### src/rtl/hazard_ctrl.sv
// Hazard/flush controller: forwarding selects, load-use/branch stalls, branch/jump flushes and syscall drain sequencing.
// Optional performance counters are built only when HAZARD_PERF_CNT_EN is defined.
module hazard_ctrl #(
    parameter int DRAIN_DEPTH = 3,
    parameter int CNT_W       = 32
) (
    input  logic             clk,
    input  logic             rst,
    input  logic [4:0]       rs_d,
    input  logic [4:0]       rt_d,
    input  logic [4:0]       rs_e,
    input  logic [4:0]       rt_e,
    input  logic [4:0]       write_reg_e,
    input  logic [4:0]       write_reg_m,
    input  logic [4:0]       write_reg_w,
    input  logic             reg_write_e,
    input  logic             reg_write_m,
    input  logic             reg_write_w,
    input  logic             mem_to_reg_e,
    input  logic             mem_to_reg_m,
    input  logic             branch_d,
    input  logic             pc_src_d,
    input  logic             syscall_d,
    input  logic             syscall_done,
    output logic             stall_f,
    output logic             stall_d,
    output logic             flush_d,
    output logic             flush_e,
    output logic [1:0]       fwd_a_e,
    output logic [1:0]       fwd_b_e,
    output logic             fwd_a_d,
    output logic             fwd_b_d,
    output logic [CNT_W-1:0] stall_cnt,
    output logic [CNT_W-1:0] flush_cnt
);

    typedef enum logic [1:0] {
        ST_RUN   = 2'd0,
        ST_DRAIN = 2'd1,
        ST_ISSUE = 2'd2,
        ST_WAIT  = 2'd3
    } state_t;

    // Out-of-range depths are clamped so the 3-bit drain counter can never wrap.
    localparam int DEPTH_C = (DRAIN_DEPTH < 1) ? 1 : ((DRAIN_DEPTH > 7) ? 7 : DRAIN_DEPTH);
    localparam logic [2:0] DRAIN_LOAD = 3'(DEPTH_C - 1);

    state_t     state_r;
    state_t     state_nxt_s;
    logic [2:0] drain_cnt_r;
    logic [2:0] drain_cnt_nxt_s;
    logic       lw_stall_s;
    logic       br_stall_s;
    logic       hz_s;

    // A producing stage matches a source only if it writes and the register is not r0.
    function automatic logic prod_hit_f(input logic we, input logic [4:0] dst, input logic [4:0] src);
        return we && (dst != 5'd0) && (dst == src);
    endfunction

    function automatic logic [1:0] fwd_sel_f(input logic [4:0] src);
        logic [1:0] sel;
        if (prod_hit_f(reg_write_m, write_reg_m, src)) begin
            sel = 2'b10;
        end else if (prod_hit_f(reg_write_w, write_reg_w, src)) begin
            sel = 2'b01;
        end else begin
            sel = 2'b00;
        end
        return sel;
    endfunction

    // Forwarding selects and hazard detection, independent of the FSM state.
    always_comb begin
        fwd_a_e    = fwd_sel_f(rs_e);
        fwd_b_e    = fwd_sel_f(rt_e);
        fwd_a_d    = prod_hit_f(reg_write_m, write_reg_m, rs_d);
        fwd_b_d    = prod_hit_f(reg_write_m, write_reg_m, rt_d);
        lw_stall_s = mem_to_reg_e && (rt_e != 5'd0) && ((rt_e == rs_d) || (rt_e == rt_d));
        br_stall_s = branch_d &&
                     (prod_hit_f(reg_write_e, write_reg_e, rs_d) ||
                      prod_hit_f(reg_write_e, write_reg_e, rt_d) ||
                      prod_hit_f(mem_to_reg_m, write_reg_m, rs_d) ||
                      prod_hit_f(mem_to_reg_m, write_reg_m, rt_d));
        hz_s       = lw_stall_s || br_stall_s;
    end

    // Syscall sequencer state and drain counter.
    always_ff @(posedge clk or posedge rst) begin
        if (rst) begin
            state_r     <= ST_RUN;
            drain_cnt_r <= 3'd0;
        end else begin
            state_r     <= state_nxt_s;
            drain_cnt_r <= drain_cnt_nxt_s;
        end
    end

    // Next-state and stall/flush decode.
    always_comb begin
        stall_f         = 1'b0;
        stall_d         = 1'b0;
        flush_d         = 1'b0;
        flush_e         = 1'b0;
        state_nxt_s     = state_r;
        drain_cnt_nxt_s = drain_cnt_r;
        case (state_r)
            ST_RUN: begin
                if (syscall_d && !hz_s) begin
                    stall_f         = 1'b1;
                    stall_d         = 1'b1;
                    flush_e         = 1'b1;
                    flush_d         = 1'b0;
                    drain_cnt_nxt_s = DRAIN_LOAD;
                    if (DEPTH_C == 1) begin
                        state_nxt_s = ST_ISSUE;
                    end else begin
                        state_nxt_s = ST_DRAIN;
                    end
                end else begin
                    stall_f = hz_s;
                    stall_d = hz_s;
                    flush_e = hz_s;
                    flush_d = pc_src_d && !hz_s;
                end
            end
            ST_DRAIN: begin
                stall_f = 1'b1;
                stall_d = 1'b1;
                flush_e = 1'b1;
                // The counter holds the drain cycles still owed including this one.
                if (drain_cnt_r <= 3'd1) begin
                    drain_cnt_nxt_s = 3'd0;
                    state_nxt_s     = ST_ISSUE;
                end else begin
                    drain_cnt_nxt_s = drain_cnt_r - 3'd1;
                    state_nxt_s     = ST_DRAIN;
                end
            end
            ST_ISSUE: begin
                state_nxt_s = ST_WAIT;
            end
            ST_WAIT: begin
                stall_f = 1'b1;
                stall_d = 1'b1;
                flush_e = 1'b1;
                if (syscall_done) begin
                    state_nxt_s = ST_RUN;
                end else begin
                    state_nxt_s = ST_WAIT;
                end
            end
            default: begin
                state_nxt_s     = ST_RUN;
                drain_cnt_nxt_s = 3'd0;
            end
        endcase
    end

`ifdef HAZARD_PERF_CNT_EN
    localparam logic [CNT_W-1:0] CNT_MAX = {CNT_W{1'b1}};
    localparam logic [CNT_W-1:0] CNT_ONE = {{(CNT_W-1){1'b0}}, 1'b1};

    logic [CNT_W-1:0] stall_cnt_r;
    logic [CNT_W-1:0] flush_cnt_r;

    // Saturating stall and flush event counters.
    always_ff @(posedge clk or posedge rst) begin
        if (rst) begin
            stall_cnt_r <= {CNT_W{1'b0}};
            flush_cnt_r <= {CNT_W{1'b0}};
        end else begin
            if (stall_d && (stall_cnt_r != CNT_MAX)) begin
                stall_cnt_r <= stall_cnt_r + CNT_ONE;
            end
            if ((flush_d || flush_e) && (flush_cnt_r != CNT_MAX)) begin
                flush_cnt_r <= flush_cnt_r + CNT_ONE;
            end
        end
    end

    assign stall_cnt = stall_cnt_r;
    assign flush_cnt = flush_cnt_r;
`else
    assign stall_cnt = {CNT_W{1'b0}};
    assign flush_cnt = {CNT_W{1'b0}};
`endif

endmodule

### config.mk
export PLATFORM = ihp-sg13g2
export DESIGN_NAME = hazard_ctrl
export DESIGN_NICKNAME = d
export VERILOG_FILES = /design/src/rtl/hazard_ctrl.sv
export SDC_FILE = /design/constraint.sdc
export NUM_CORES = 1
export LEC_CHECK = 0
export BUFFER_PORTS_ARGS = -buffer_cell sg13g2_buf_1
export CAP_MARGIN = 20
export CORE_MARGIN = 24
export CORE_UTILIZATION = 30
export CTS_CLUSTER_DIAMETER = 40
export CTS_CLUSTER_SIZE = 8
export DETAILED_ROUTE_END_ITERATION = 8
export GPL_ROUTABILITY_DRIVEN = 0
export PLACE_DENSITY = 0.62
export SLEW_MARGIN = 0
export SYNTH_ARGS = -nofsm -noshare
export SYNTH_HDL_FRONTEND = slang
export SYNTH_SLANG_ARGS = --single-unit
### constraint.sdc
create_clock -name clk -period 1.1 [get_ports clk]
set_input_delay 0.165 -clock clk [delete_from_list [all_inputs] [get_ports clk]]
set_output_delay 0.165 -clock clk [all_outputs]
set_load 0.05 [all_outputs]
==> results of run 1 <==
[cell usage in the layout, fill, tap and decap left out]
| cell | instances |
|---|---|
| sg13g2_a21o_1 | 2 |
| sg13g2_a21oi_1 | 1 |
| sg13g2_a21oi_2 | 3 |
| sg13g2_a22oi_1 | 3 |
| sg13g2_and4_1 | 1 |
| sg13g2_buf_1 | 60 |
| sg13g2_buf_16 | 7 |
| sg13g2_buf_2 | 14 |
| sg13g2_buf_4 | 4 |
| sg13g2_buf_8 | 21 |
| sg13g2_dfrbpq_1 | 5 |
| sg13g2_inv_1 | 5 |
| sg13g2_mux2_1 | 1 |
| sg13g2_nand2_1 | 3 |
| sg13g2_nand2_2 | 1 |
| sg13g2_nand2b_1 | 2 |
| sg13g2_nand3_1 | 10 |
| sg13g2_nor2_1 | 2 |
| sg13g2_nor2_2 | 3 |
| sg13g2_nor2b_1 | 1 |
| sg13g2_nor3_1 | 3 |
| sg13g2_nor3_2 | 6 |
| sg13g2_nor4_1 | 2 |
| sg13g2_nor4_2 | 6 |
| sg13g2_o21ai_1 | 5 |
| sg13g2_or2_1 | 1 |
| sg13g2_or4_1 | 5 |
| sg13g2_tielo | 64 |
| sg13g2_xnor2_1 | 18 |
| sg13g2_xor2_1 | 32 |
[Yosys cell counts, drive strengths merged (2+ instances only)]
cell type / number
xor2: 32
buf: 67
nor3: 9
inv: 4
nor2: 5
a22oi: 3
nand3: 10
a21o: 2
nand2b: 2
o21ai: 5
a21oi: 4
xnor2: 18
nor4: 8
nand2: 4
or4: 5
dfrbpq: 5
[area by class of cell]
type,count,share of cell area (%)
clock buffer,3,1.20
inverter,4,0.598
timing repair buffer,103,38.2
tie,64,12.8
multi-input combinational,111,40.4
sequential,5,6.73
clock inverter,1,0.149
[where the power goes]
| group | internal [mW] | switching (mW) |
|---|---|---|
| Sequential | 0.339 | 0.0389 |
| Clock | 0.102 | 0.0461 |
| Combinational | 0.433 | 0.612 |
[repair_timing]
item | 4_1_cts | 5_1_grt
setup buffers | 5 | 3
endpoints found under the setup margin | 10 | 10
resized for setup | 49 | 18
pin swaps | 23 | 16
hold endpoints to repair | 0 | 0
[per-layer routing]
layer   track usage, %  routed length (um)  vias up
Metal1               -                   -      711
Metal2            14.3                4310      569
Metal3            9.40                3490       32
Metal4               0                 141        0
Metal5               0                   0        -
[worst max-delay path: cells and delay by family]
kind / cells / cell delay, ns
AOI/OAI and AO/OA: 2 / 0.23
and+or+nand+nor: 3 / 0.33
buffers and inverters: 3 / 0.29
xor gates and xnor gates: 1 / 0.10
[sequential cells by signal, summed over array words and instances (netlist names)]
signal / count
state_r: 2
drain_cnt_r: 3
[kinds of logic after synthesis]
logic type                count (synthesis)  synth area share (%)
DFF                                       5                  11.4
and+or+nand+nor                          46                  22.4
AOI/OAI and AO/OA                        14                  7.28
buffers and inverters                    71                  23.8
xor gates and xnor gates                 50                  33.9
muxes                                     1                 0.847
other                                     1                 0.339
[stage by stage]
stage	utilization, %	setup TNS, ns	instance area [um^2]	hold slack, ns
final	54.3	-0.648	3640	0.265
after detailed placement	45.5	-1.99	3050	0.286
after global routing	54.3	-1.11	3640	0.267
after floorplan	-	-1.09	2650	0.263
after global placement	45.5	-1.65	3050	0.279
after CTS	52.4	-0.610	3510	0.256
[path summary, 6_finish.rpt]
check                                           startpoint                          to  depth (start not counted)
worst max register to register      state_r[0]$_DFFE_PP0P_  drain_cnt_r[1]$_DFFE_PP0P_                          4
min in group asynchronous                              rst      state_r[1]$_DFFE_PP0P_                          2
max in group asynchronous                              rst  drain_cnt_r[0]$_DFFE_PP0P_                          2
worst max-delay path                               rs_d[3]                     stall_f                          9
worst min-delay path                          syscall_done      state_r[1]$_DFFE_PP0P_                          3
worst min register to register  drain_cnt_r[2]$_DFFE_PP0P_  drain_cnt_r[2]$_DFFE_PP0P_                          2
==> Implementation_results.wiki, run 1 <==
{| class="wikitable"
! Metric !! Value
|-
| Synth-to-layout area growth || 69.9%
|-
| CTS Buffer Depth || 2
|-
| Status || finished with violations
|-
| Effective utilization at floorplan || 32.0%
|-
| Critical Setup Path Class || primary input to output port
|-
| Detail Placement HPWL || 6.93 mm
|-
| Remaining antenna violation count after routing || 0
|-
| Count of vias placed by the detailed router || 1,312
|-
| Largest area contributor in the synthesized netlist || sg13g2_buf_1
|-
| Area of combinational cells with multiple inputs || 1470 um^2
|-
| Final number of max-transition violations || 0
|-
| Worst-path cell with the longest stage delay || sg13g2_nand3_1
|-
| Cell area after technology mapping || 2140 um^2
|-
| Worst-case setup slack after placement || -0.258 ns
|-
| Share of post-route cells with drive strength above 1 || 22.3%
|-
| Final count of hold timing violations || 0
|-
| Largest net degree at the start of global routing || 8
|-
| Share of synthesized area occupied by flip-flops and latches || 11.4%
|-
| All-layer global routing usage || 5.79%
|-
| Cells along the critical path || buf_16, xor2_1, nor3_2, nand3_1, a21oi_2, nor3_2, a22oi_1, buf_2, buf_8
|-
| Gate Count Post-Synth || 188
|-
| Number of max-capacitance violations reported || 0
|-
| Worst-case setup margin in the final layout || -0.170 ns
|-
| Biggest fanout along the worst timing path || 3
|-
| Worst Path Arrival || 1.10 ns
|-
| Overall die width || 133 um
|-
| Number of hold-repair buffers added at the cts stage || 0
|-
| Skew final || 0.000372 ns
|-
| Tightest slew margin relative to the limit || 91.4%
|-
| Die Area || 17,600 um^2
|-
| Critical path capture point type || output port
|-
| Worst vdd ir || 5.01 mV
|-
| Kind of start point of the critical path || primary input
|-
| Transition at the pin with the smallest max-transition slack || 0.214 ns
|-
| Vias in the first global route || 1,431
|-
| Clock transition at the register clock pins on the worst setup and hold paths after CTS || 0.03 ns
|-
| CP max stage delay || 0.17 ns
|-
| Highest attainable clock frequency || 788 MHz
|-
| Tap Cells || 0
|-
| Count of input and output buffers || 55
|-
| Area of the core region || 6710 um^2
|-
| Detail-routed via count per cell || 4.51
|-
| Mean instance size in the synthesized netlist || 11.4 um^2
|-
| Row cnt || 21
|-
| Final period demand of the worst path || 1.27 ns
|-
| Netlist cell types || 26
|-
| Worst hold-check path type || primary input to flop
|-
| Total routed wirelength || 7.94 mm
|-
| Warning count from the yosys run || 1
|-
| Average wire per cell in the routed design || 27.3 um
|-
| Clock network latency to the later pin of the worst-skew pair || 0.16 ns
|-
| Failing checks || negative setup slack
|-
| # IOs || 120
|-
| Flops & latches, synth || 5
|-
| Number of placed instances with taps included || 284
|-
| H-tree Lvls || 1
|-
| Required time at the worst-slack endpoint || 0.94 ns
|-
| CTS tree || done
|-
| Synth top area cells || sg13g2_buf_1, sg13g2_xor2_1, sg13g2_xnor2_1
|-
| Storage element area || 245 um^2
|-
| Setup repair after global routing missed its margin || true
|-
| Most frequent CP cell || sg13g2_nor3_2
|-
| Post-layout instance count excluding filler cells || 291
|-
| Number of antenna diodes || 0
|-
| Part of the cycle the worst path needs || 115%
|-
| Overall overflow remaining after global route || 0
|-
| Number of design-rule violations left by the first detailed-router iteration || 73
|-
| Post-layout nets || 338
|-
| DRC errors left || 0
|-
| Slack of the worst reg-to-reg path || 0.22 ns
|-
| TritonRoute pass-1 iters || 4
|-
| First-pass GRT wire length || 10.9 mm
|-
| # clock sinks || 5
|-
| Area share of the leading cell type in the synthesized netlist || 22.4%
|-
| Number of max-fanout violations in the final report || 0
|-
| Most used flip-flop cell after synthesis || sg13g2_dfrbpq_1
|-
| Leakage power || 223 nW
|-
| Root Buffer Master || sg13g2_buf_4
|-
| Final setup viols || 5
|-
| Initial antenna violation count || 0
|-
| Vertical extent of the die || 133 um
|-
| Count of fill cells added during filler insertion || 386
|-
| Number of buffers inserted during clock tree synthesis || 3
|-
| Total power density per cell area || 431 nW/um^2
|-
| Overall power after layout || 1.57 mW
|}
(Power assumes the default switching activity.)
==> inputs of run 2 (changes only) <==
- PLACE_DENSITY: 0.62 -> 0.74
==> run 2 against run 1 <==
Compared with the run above:
- critical endpoint is now flush_e
- clock power rose by 4%
- core utilization rose by 0.30 points
- clock skew increased by 0.0039 ns
- register-to-register slack is essentially flat
- sequential share of layout area hardly changed
- largest power group unchanged
- the flow still finishes with violations (negative setup slack)
- global-route usage barely moved
==> Implementation_results.wiki, run 2 (same netlist as run 1, synthesis figures left out) <==
{| class="wikitable"
! Metric !! Value
|-
| Setup_tns || -0.583 ns (+0.0650 ns)
|-
| Transition at the pin with the smallest max-transition slack || 0.212 ns (-0.00240 ns)
|-
| Count of fill cells added during filler insertion || 377 (-2.3%)
|-
| Worst-path cell with the longest stage delay || sg13g2_nand3_1
|-
| Commonest non-fill, non-tap cells in the layout || sg13g2_tielo, sg13g2_buf_1, sg13g2_xor2_1, sg13g2_buf_8, sg13g2_xnor2_1
|-
| # clock sinks || 5 (unchanged)
|-
| Cells along the critical path || buf_2, buf_2, xnor2_1, nand3_1, a21oi_2, nor3_2, a22oi_1, buf_2, buf_8
|-
| Tightest slew margin relative to the limit || 91.5% (+0.096 points)
|-
| Final count of hold timing violations || 0 (unchanged)
|-
| Critical path capture point type || output port
|-
| Number of antenna diodes || 0 (unchanged)
|-
| Number of hold-repair buffers added at the cts stage || 0 (unchanged)
|-
| Highest attainable clock frequency || 814 MHz (+3.4%)
|-
| Most frequent CP cell || sg13g2_buf_2
|-
| Root Buffer Master || sg13g2_buf_4
|-
| Effective utilization at floorplan || 32.0% (unchanged)
|-
| Kind of start point of the critical path || primary input
|-
| Number of buffers inserted during clock tree synthesis || 3 (unchanged)
|-
| Worst hold endpoint || state_r[1]$_DFFE_PP0P_
|-
| Clock network latency to the later pin of the worst-skew pair || 0.16 ns (about the same)
|-
| # IOs || 120 (unchanged)
|-
| Worst path buffer plus inverter count || 4 (+1)
|-
| Number of max-fanout violations in the final report || 0 (unchanged)
|-
| Share of post-route cells with drive strength above 1 || 26.0% (+3.6 points)
|-
| Largest net degree at the start of global routing || 8 (unchanged)
|-
| CTS tree || done
|-
| Hold path startpoint || syscall_done
|-
| TritonRoute pass-1 iters || 4 (unchanged)
|-
| Dominant delay contributor by cell family on the critical path || buffers and inverters
|-
| Final period demand of the worst path || 1.23 ns (-0.0419 ns)
|-
| Flip-flop count of the largest register after layout || 3 (unchanged)
|-
| Count of vias placed by the detailed router || 1,314 (+0.15%)
|-
| Worst-case setup margin in the final layout || -0.128 ns (+0.0419 ns)
|-
| Worst hold-check path type || primary input to flop
|-
| Vias in the first global route || 1,420 (-0.77%)
|-
| Total routed wirelength || 8.17 mm (+2.9%)
|-
| Detail-routed via count per cell || 4.55 (+0.85%)
|-
| Overall overflow remaining after global route || 0 (unchanged)
|-
| H-tree Lvls || 1 (unchanged)
|-
| Post-layout instance count excluding filler cells || 289 (-0.69%)
|-
| Failing checks || negative setup slack
|-
| Clock transition at the register clock pins on the worst setup and hold paths after CTS || 0.03 ns (about the same)
|-
| Biggest fanout along the worst timing path || 3 (unchanged)
|-
| Die Area || 17,600 um^2 (unchanged)
|-
| Setup repair after global routing missed its margin || true
|-
| Hold Crit Depth || 3 (unchanged)
|-
| Leading cell type in the layout, fill and taps excluded || sg13g2_tielo
|-
| Initial antenna violation count || 0 (unchanged)
|-
| Worst Path Arrival || 1.06 ns (-0.04 ns)
|-
| Average wire per cell in the routed design || 28.3 um (+3.6%)
|-
| Count of input and output buffers || 55 (unchanged)
|-
| Remaining antenna violation count after routing || 0 (unchanged)
|-
| Register with the highest flop count || drain_cnt_r
|-
| Detail Placement HPWL || 6.61 mm (-4.7%)
|-
| Startpoint of the worst-slack reg-to-reg timing path || state_r[1]$_DFFE_PP0P_
|-
| Vertical extent of the die || 133 um (unchanged)
|-
| Leakage power || 223 nW (-0.12%)
|-
| Part of the cycle the worst path needs || 112% (-3.8 points)
|-
| Total power density per cell area || 434 nW/um^2 (+0.66%)
|-
| Row cnt || 21 (unchanged)
|-
| Final number of max-transition violations || 0 (unchanged)
|-
| Utilization after layout || 54.6% (+0.30 points)
|-
| Post-layout nets || 336 (-0.59%)
|-
| DRC errors left || 0 (unchanged)
|-
| All-layer global routing usage || 5.75% (-0.040 points)
|-
| Final setup viols || 8 (+3)
|-
| Number of design-rule violations left by the first detailed-router iteration || 126 (+73%)
|-
| Worst r2r dst || drain_cnt_r[1]$_DFFE_PP0P_
|-
| Overall die width || 133 um (unchanged)
|-
| Critical Setup Path Class || primary input to output port
|-
| CTS Buffer Depth || 2 (unchanged)
|-
| Worst vdd ir || 2.79 mV (-44%)
|-
| Tap Cells || 0 (unchanged)
|-
| Top flop regs || drain_cnt_r (3), state_r (2)
|-
| FF-to-FF path depth || 3 (-1)
|-
| Synth-to-layout area growth || 70.9%
|-
| Number of max-capacitance violations reported || 0 (unchanged)
|-
| Status || finished with violations
|-
| Number of placed instances with taps included || 280 (-1.4%)
|-
| Skew final || 0.00424 ns (+0.00387 ns)
|-
| CP max stage delay || 0.15 ns (-0.02 ns)
|-
| Area of the core region || 6710 um^2 (unchanged)
|-
| Required time at the worst-slack endpoint || 0.94 ns (about the same)
|-
| First-pass GRT wire length || 10.9 mm (-0.47%)
|-
| Slack of the worst reg-to-reg path || 0.23 ns (about the same)
|}
## run 2: report_power, final
group	total [mW]	internal (mW)	switching [mW]
Combinational	1.06	0.437	0.624
Sequential	0.375	0.338	0.0369
Clock	0.154	0.102	0.0515
## run 2: per-stage QoR
stage	area (um^2)	hold WS, ns	setup WS [ns]	power, mW
global route	3660	0.270	-0.225	1.68
CTS	3430	0.250	-0.0993	1.53
detailed placement	3040	0.283	-0.190	1.31
global placement	3040	0.279	-0.179	1.30
floorplan	2650	0.263	-0.353	1.04
finish	3660	0.257	-0.128	1.59
## run 2: worst max path at each step
stage	start	to	depth (start not counted)
floorplan	write_reg_m[1]	stall_d	7
global placement	write_reg_m[4]	flush_e	9
detailed placement	write_reg_m[4]	flush_e	9
CTS	rt_d[3]	flush_e	9
global route	rt_d[0]	flush_e	9
finish	rt_d[0]	flush_e	9
## run 2: cell type report
class                   instances  area (um^2)  share of cell area (%)
multi-input cells             111         1500                    40.9
clock inverters                 1         5.44                   0.149
repair buffers                101         1380                    37.8
clock buffers                   3         43.5                    1.19
inverters                       4         21.8                   0.595
flip-flops and latches          5          245                    6.69
tie cells                      64          464                    12.7
## run 2: repair_timing
action                                  4_1_cts  5_1_grt
setup buffers                                 4        5
gates resized for setup                      48       24
endpoints found under the setup margin       10       14
pin swaps                                    30       17
## run 2: worst register-to-register path: cells and delay by family, from the launching register on
kind | cells | stage delay (ns)
flops | 1 | 0.23
mux | 1 | 0.21
compound gates | 1 | 0.10
simple gates | 1 | 0.22
## run 2: per-layer routing
layer   wire length, um  track usage (%)  vias to the layer above
Metal3             3230             8.50                       29
Metal2             4720             15.3                      578
Metal4              227                0                        0
Metal5                0                0                        -
Metal1                -                -                      707
==> inputs of run 3 (changes only) <==
- CORE_UTILIZATION: 30 -> 40
- PLACE_DENSITY: 0.74 -> 0.92
- clock period: 1.1 -> 1.52 ns (I/O delays scaled with it)
==> run 3 against run 2 <==
Compared with the run above:
- sequential power shrank 27%
- sequential cell count is the same
- hold slack gained 0.042 ns
- largest cell class unchanged
- final area shrank 25%
- non-clock buffer count shrank 38
- global-route usage grew 0.66 points
- clock skew shrank 0.0040 ns
- the flow now finishes without violations
- combinational power shrank 38%
- worst setup slack gained 0.20 ns
==> Implementation_results.wiki, run 3 (same netlist as run 1, synthesis figures left out) <==
{| class="wikitable"
! Metric !! Value
|-
| Largest net degree at the start of global routing || 8 (unchanged)
|-
| Setup_tns || 0 ns (+0.583 ns)
|-
| Highest attainable clock frequency || 689 MHz
|-
| Number of max-capacitance violations reported || 0 (unchanged)
|-
| Register with the highest flop count || drain_cnt_r
|-
| Kind of start point of the critical path || primary input
|-
| Effective utilization at floorplan || 43.2% (+11 points)
|-
| Flip-flop count of the largest register after layout || 3 (unchanged)
|-
| DRC errors left || 0 (unchanged)
|-
| Worst path buffer plus inverter count || 3 (-1)
|-
| Utilization after layout || 55.4% (+0.85 points)
|-
| Vias in the first global route || 1,255 (-12%)
|-
| TritonRoute pass-1 iters || 4 (unchanged)
|-
| Final count of hold timing violations || 0 (unchanged)
|-
| Part of the cycle the worst path needs || 95.5%
|-
| CP max stage delay || 0.15 ns (about the same)
|-
| Post-layout nets || 298 (-11%)
|-
| Top flop regs || drain_cnt_r (3), state_r (2)
|-
| Number of design-rule violations left by the first detailed-router iteration || 97 (-23%)
|-
| Tightest slew margin relative to the limit || 90.3% (-1.3 points)
|-
| Leading cell type in the layout, fill and taps excluded || sg13g2_tielo
|-
| Biggest fanout along the worst timing path || 5 (+2)
|-
| Area of the core region || 4960 um^2 (-26%)
|-
| Number of max-fanout violations in the final report || 0 (unchanged)
|-
| Startpoint of the worst-slack reg-to-reg timing path || state_r[0]$_DFFE_PP0P_
|-
| Status || finished, final reports clean
|-
| Count of input and output buffers || 55 (unchanged)
|-
| Skew final || 0.000223 ns (-0.00402 ns)
|-
| # clock sinks || 5 (unchanged)
|-
| Final standard cell area without fillers || 2750 um^2 (-25%)
|-
| CTS Buffer Depth || 2 (unchanged)
|-
| Clock network latency to the later pin of the worst-skew pair || 0.16 ns (about the same)
|-
| Worst-path cell with the longest stage delay || sg13g2_a21oi_2
|-
| Overall overflow remaining after global route || 0 (unchanged)
|-
| Final period demand of the worst path || 1.45 ns
|-
| Number of placed instances with taps included || 244 (-13%)
|-
| Commonest non-fill, non-tap cells in the layout || sg13g2_tielo, sg13g2_buf_1, sg13g2_xor2_1, sg13g2_xnor2_1
|-
| Worst hold-check path type || flop to flop
|-
| Count of fill cells added during filler insertion || 301 (-20%)
|-
| Worst-case setup margin in the final layout || 0.0678 ns (+0.196 ns)
|-
| Hold slack || 0.299 ns (+0.0425 ns)
|-
| Post-layout instance count excluding filler cells || 251 (-13%)
|-
| Overall die width || 121 um (-8.5%)
|-
| Cells along the critical path || buf_1, xor2_1, nor3_1, nand3_1, a21oi_2, nor3_1, a22oi_1, buf_2, buf_8
|-
| Area post-placement || 2660 um^2 (-13%)
|-
| Total routed wirelength || 7.26 mm (-11%)
|-
| Critical path capture point type || output port
|-
| Transition at the pin with the smallest max-transition slack || 0.244 ns (+0.0325 ns)
|-
| Final number of max-transition violations || 0 (unchanged)
|-
| # IOs || 120 (unchanged)
|-
| Share of post-route cells with drive strength above 1 || 11.6% (-14 points)
|-
| Clock transition at the register clock pins on the worst setup and hold paths after CTS || 0.03 ns (about the same)
|-
| First-pass GRT wire length || 9.85 mm (-9.6%)
|-
| Total power density per cell area || 378 nW/um^2 (-13%)
|-
| Launching instance or port of the critical path || rt_d[3]
|-
| Initial antenna violation count || 0 (unchanged)
|-
| Most frequent CP cell || sg13g2_nor3_1
|-
| Dominant delay contributor by cell family on the critical path || simple AND/OR/NAND/NOR gates
|-
| Detail-routed via count per cell || 4.80 (+5.5%)
|-
| Area of combinational cells with multiple inputs || 1430 um^2 (-4.4%)
|-
| Leakage power || 148 nW (-33%)
|-
| Number of buffers inserted during clock tree synthesis || 3 (unchanged)
|-
| Row cnt || 18 (-14%)
|-
| Required time at the worst-slack endpoint || 1.29 ns (+0.35 ns)
|-
| Worst Path Arrival || 1.22 ns (+0.16 ns)
|-
| Worst vdd ir || 2.75 mV (-1.4%)
|-
| Final setup viols || 0 (-8)
|-
| CTS tree || done
|-
| Overall power after layout || 1.04 mW (-35%)
|-
| Critical Setup Path Class || primary input to output port
|-
| Root Buffer Master || sg13g2_buf_4
|-
| Average wire per cell in the routed design || 28.9 um (+2.3%)
|-
| Number of antenna diodes || 0 (unchanged)
|-
| Die Area || 14,700 um^2 (-16%)
|-
| Detail Placement HPWL || 6.68 mm (+1.0%)
|-
| Remaining antenna violation count after routing || 0 (unchanged)
|-
| H-tree Lvls || 1 (unchanged)
|-
| Vertical extent of the die || 121 um (-8.5%)
|-
| Count of vias placed by the detailed router || 1,204 (-8.4%)
|-
| Tap Cells || 0 (unchanged)
|-
| Worst-case setup slack after placement || 0.0369 ns (+0.226 ns)
|-
| Hold path startpoint || drain_cnt_r[2]$_DFFE_PP0P_
|-
| Storage element area || 245 um^2 (unchanged)
|-
| All-layer global routing usage || 6.41% (+0.66 points)
|-
| Synth-to-layout area growth || 28.5%
|}
[run 3: final timing paths]
kind	end	slack, ns	cells past startpoint
min in group asynchronous	drain_cnt_r[2]$_DFFE_PP0P_	0.36	2
max in group asynchronous	state_r[0]$_DFFE_PP0P_	1.14	2
hold / removal	drain_cnt_r[2]$_DFFE_PP0P_	0.30	2
hold reg to reg	drain_cnt_r[2]$_DFFE_PP0P_	0.30	2
setup / recovery	stall_d	0.07	9
setup reg to reg	drain_cnt_r[1]$_DFFE_PP0P_	0.51	4
[run 3: what timing repair did]
action	4_1_cts	5_1_grt
gates resized for setup	0	10
setup buffers	0	3
endpoints found under the setup margin	0	5
hold buffers	0	0
endpoints found under the hold margin	0	0
[run 3: layer usage]
| layer | up-vias | routed length (um) | track usage [%] |
|---|---|---|---|
| Metal2 | 549 | 4170 | 16.9 |
| Metal4 | 0 | 147 | 0 |
| Metal3 | 29 | 2930 | 9.63 |
| Metal1 | 626 | - | - |
| Metal5 | - | 0 | 0 |
[run 3: area by class of cell]
type,instances,share of cell area [%]
clock inverters,1,0.198
tie cells,64,16.9
repair buffers,63,19.6
multi-input cells,111,52.0
clock buffers,3,1.58
flip-flops and latches,5,8.90
inverters,4,0.791
[run 3: power by group]
part	switching [mW]	internal, mW	total, mW
clock	0.0337	0.0737	0.108
sequential	0.0274	0.245	0.272
combinational	0.429	0.231	0.660
total	0.490	0.550	1.04
[run 3: worst reg2reg max path: stages, from the launching register on]
cell and delay (ns):
sg13g2_dfrbpq_1 0.24, sg13g2_inv_1 0.10, sg13g2_nor3_1 0.23, sg13g2_mux2_1 0.22, sg13g2_a21o_1 0.10
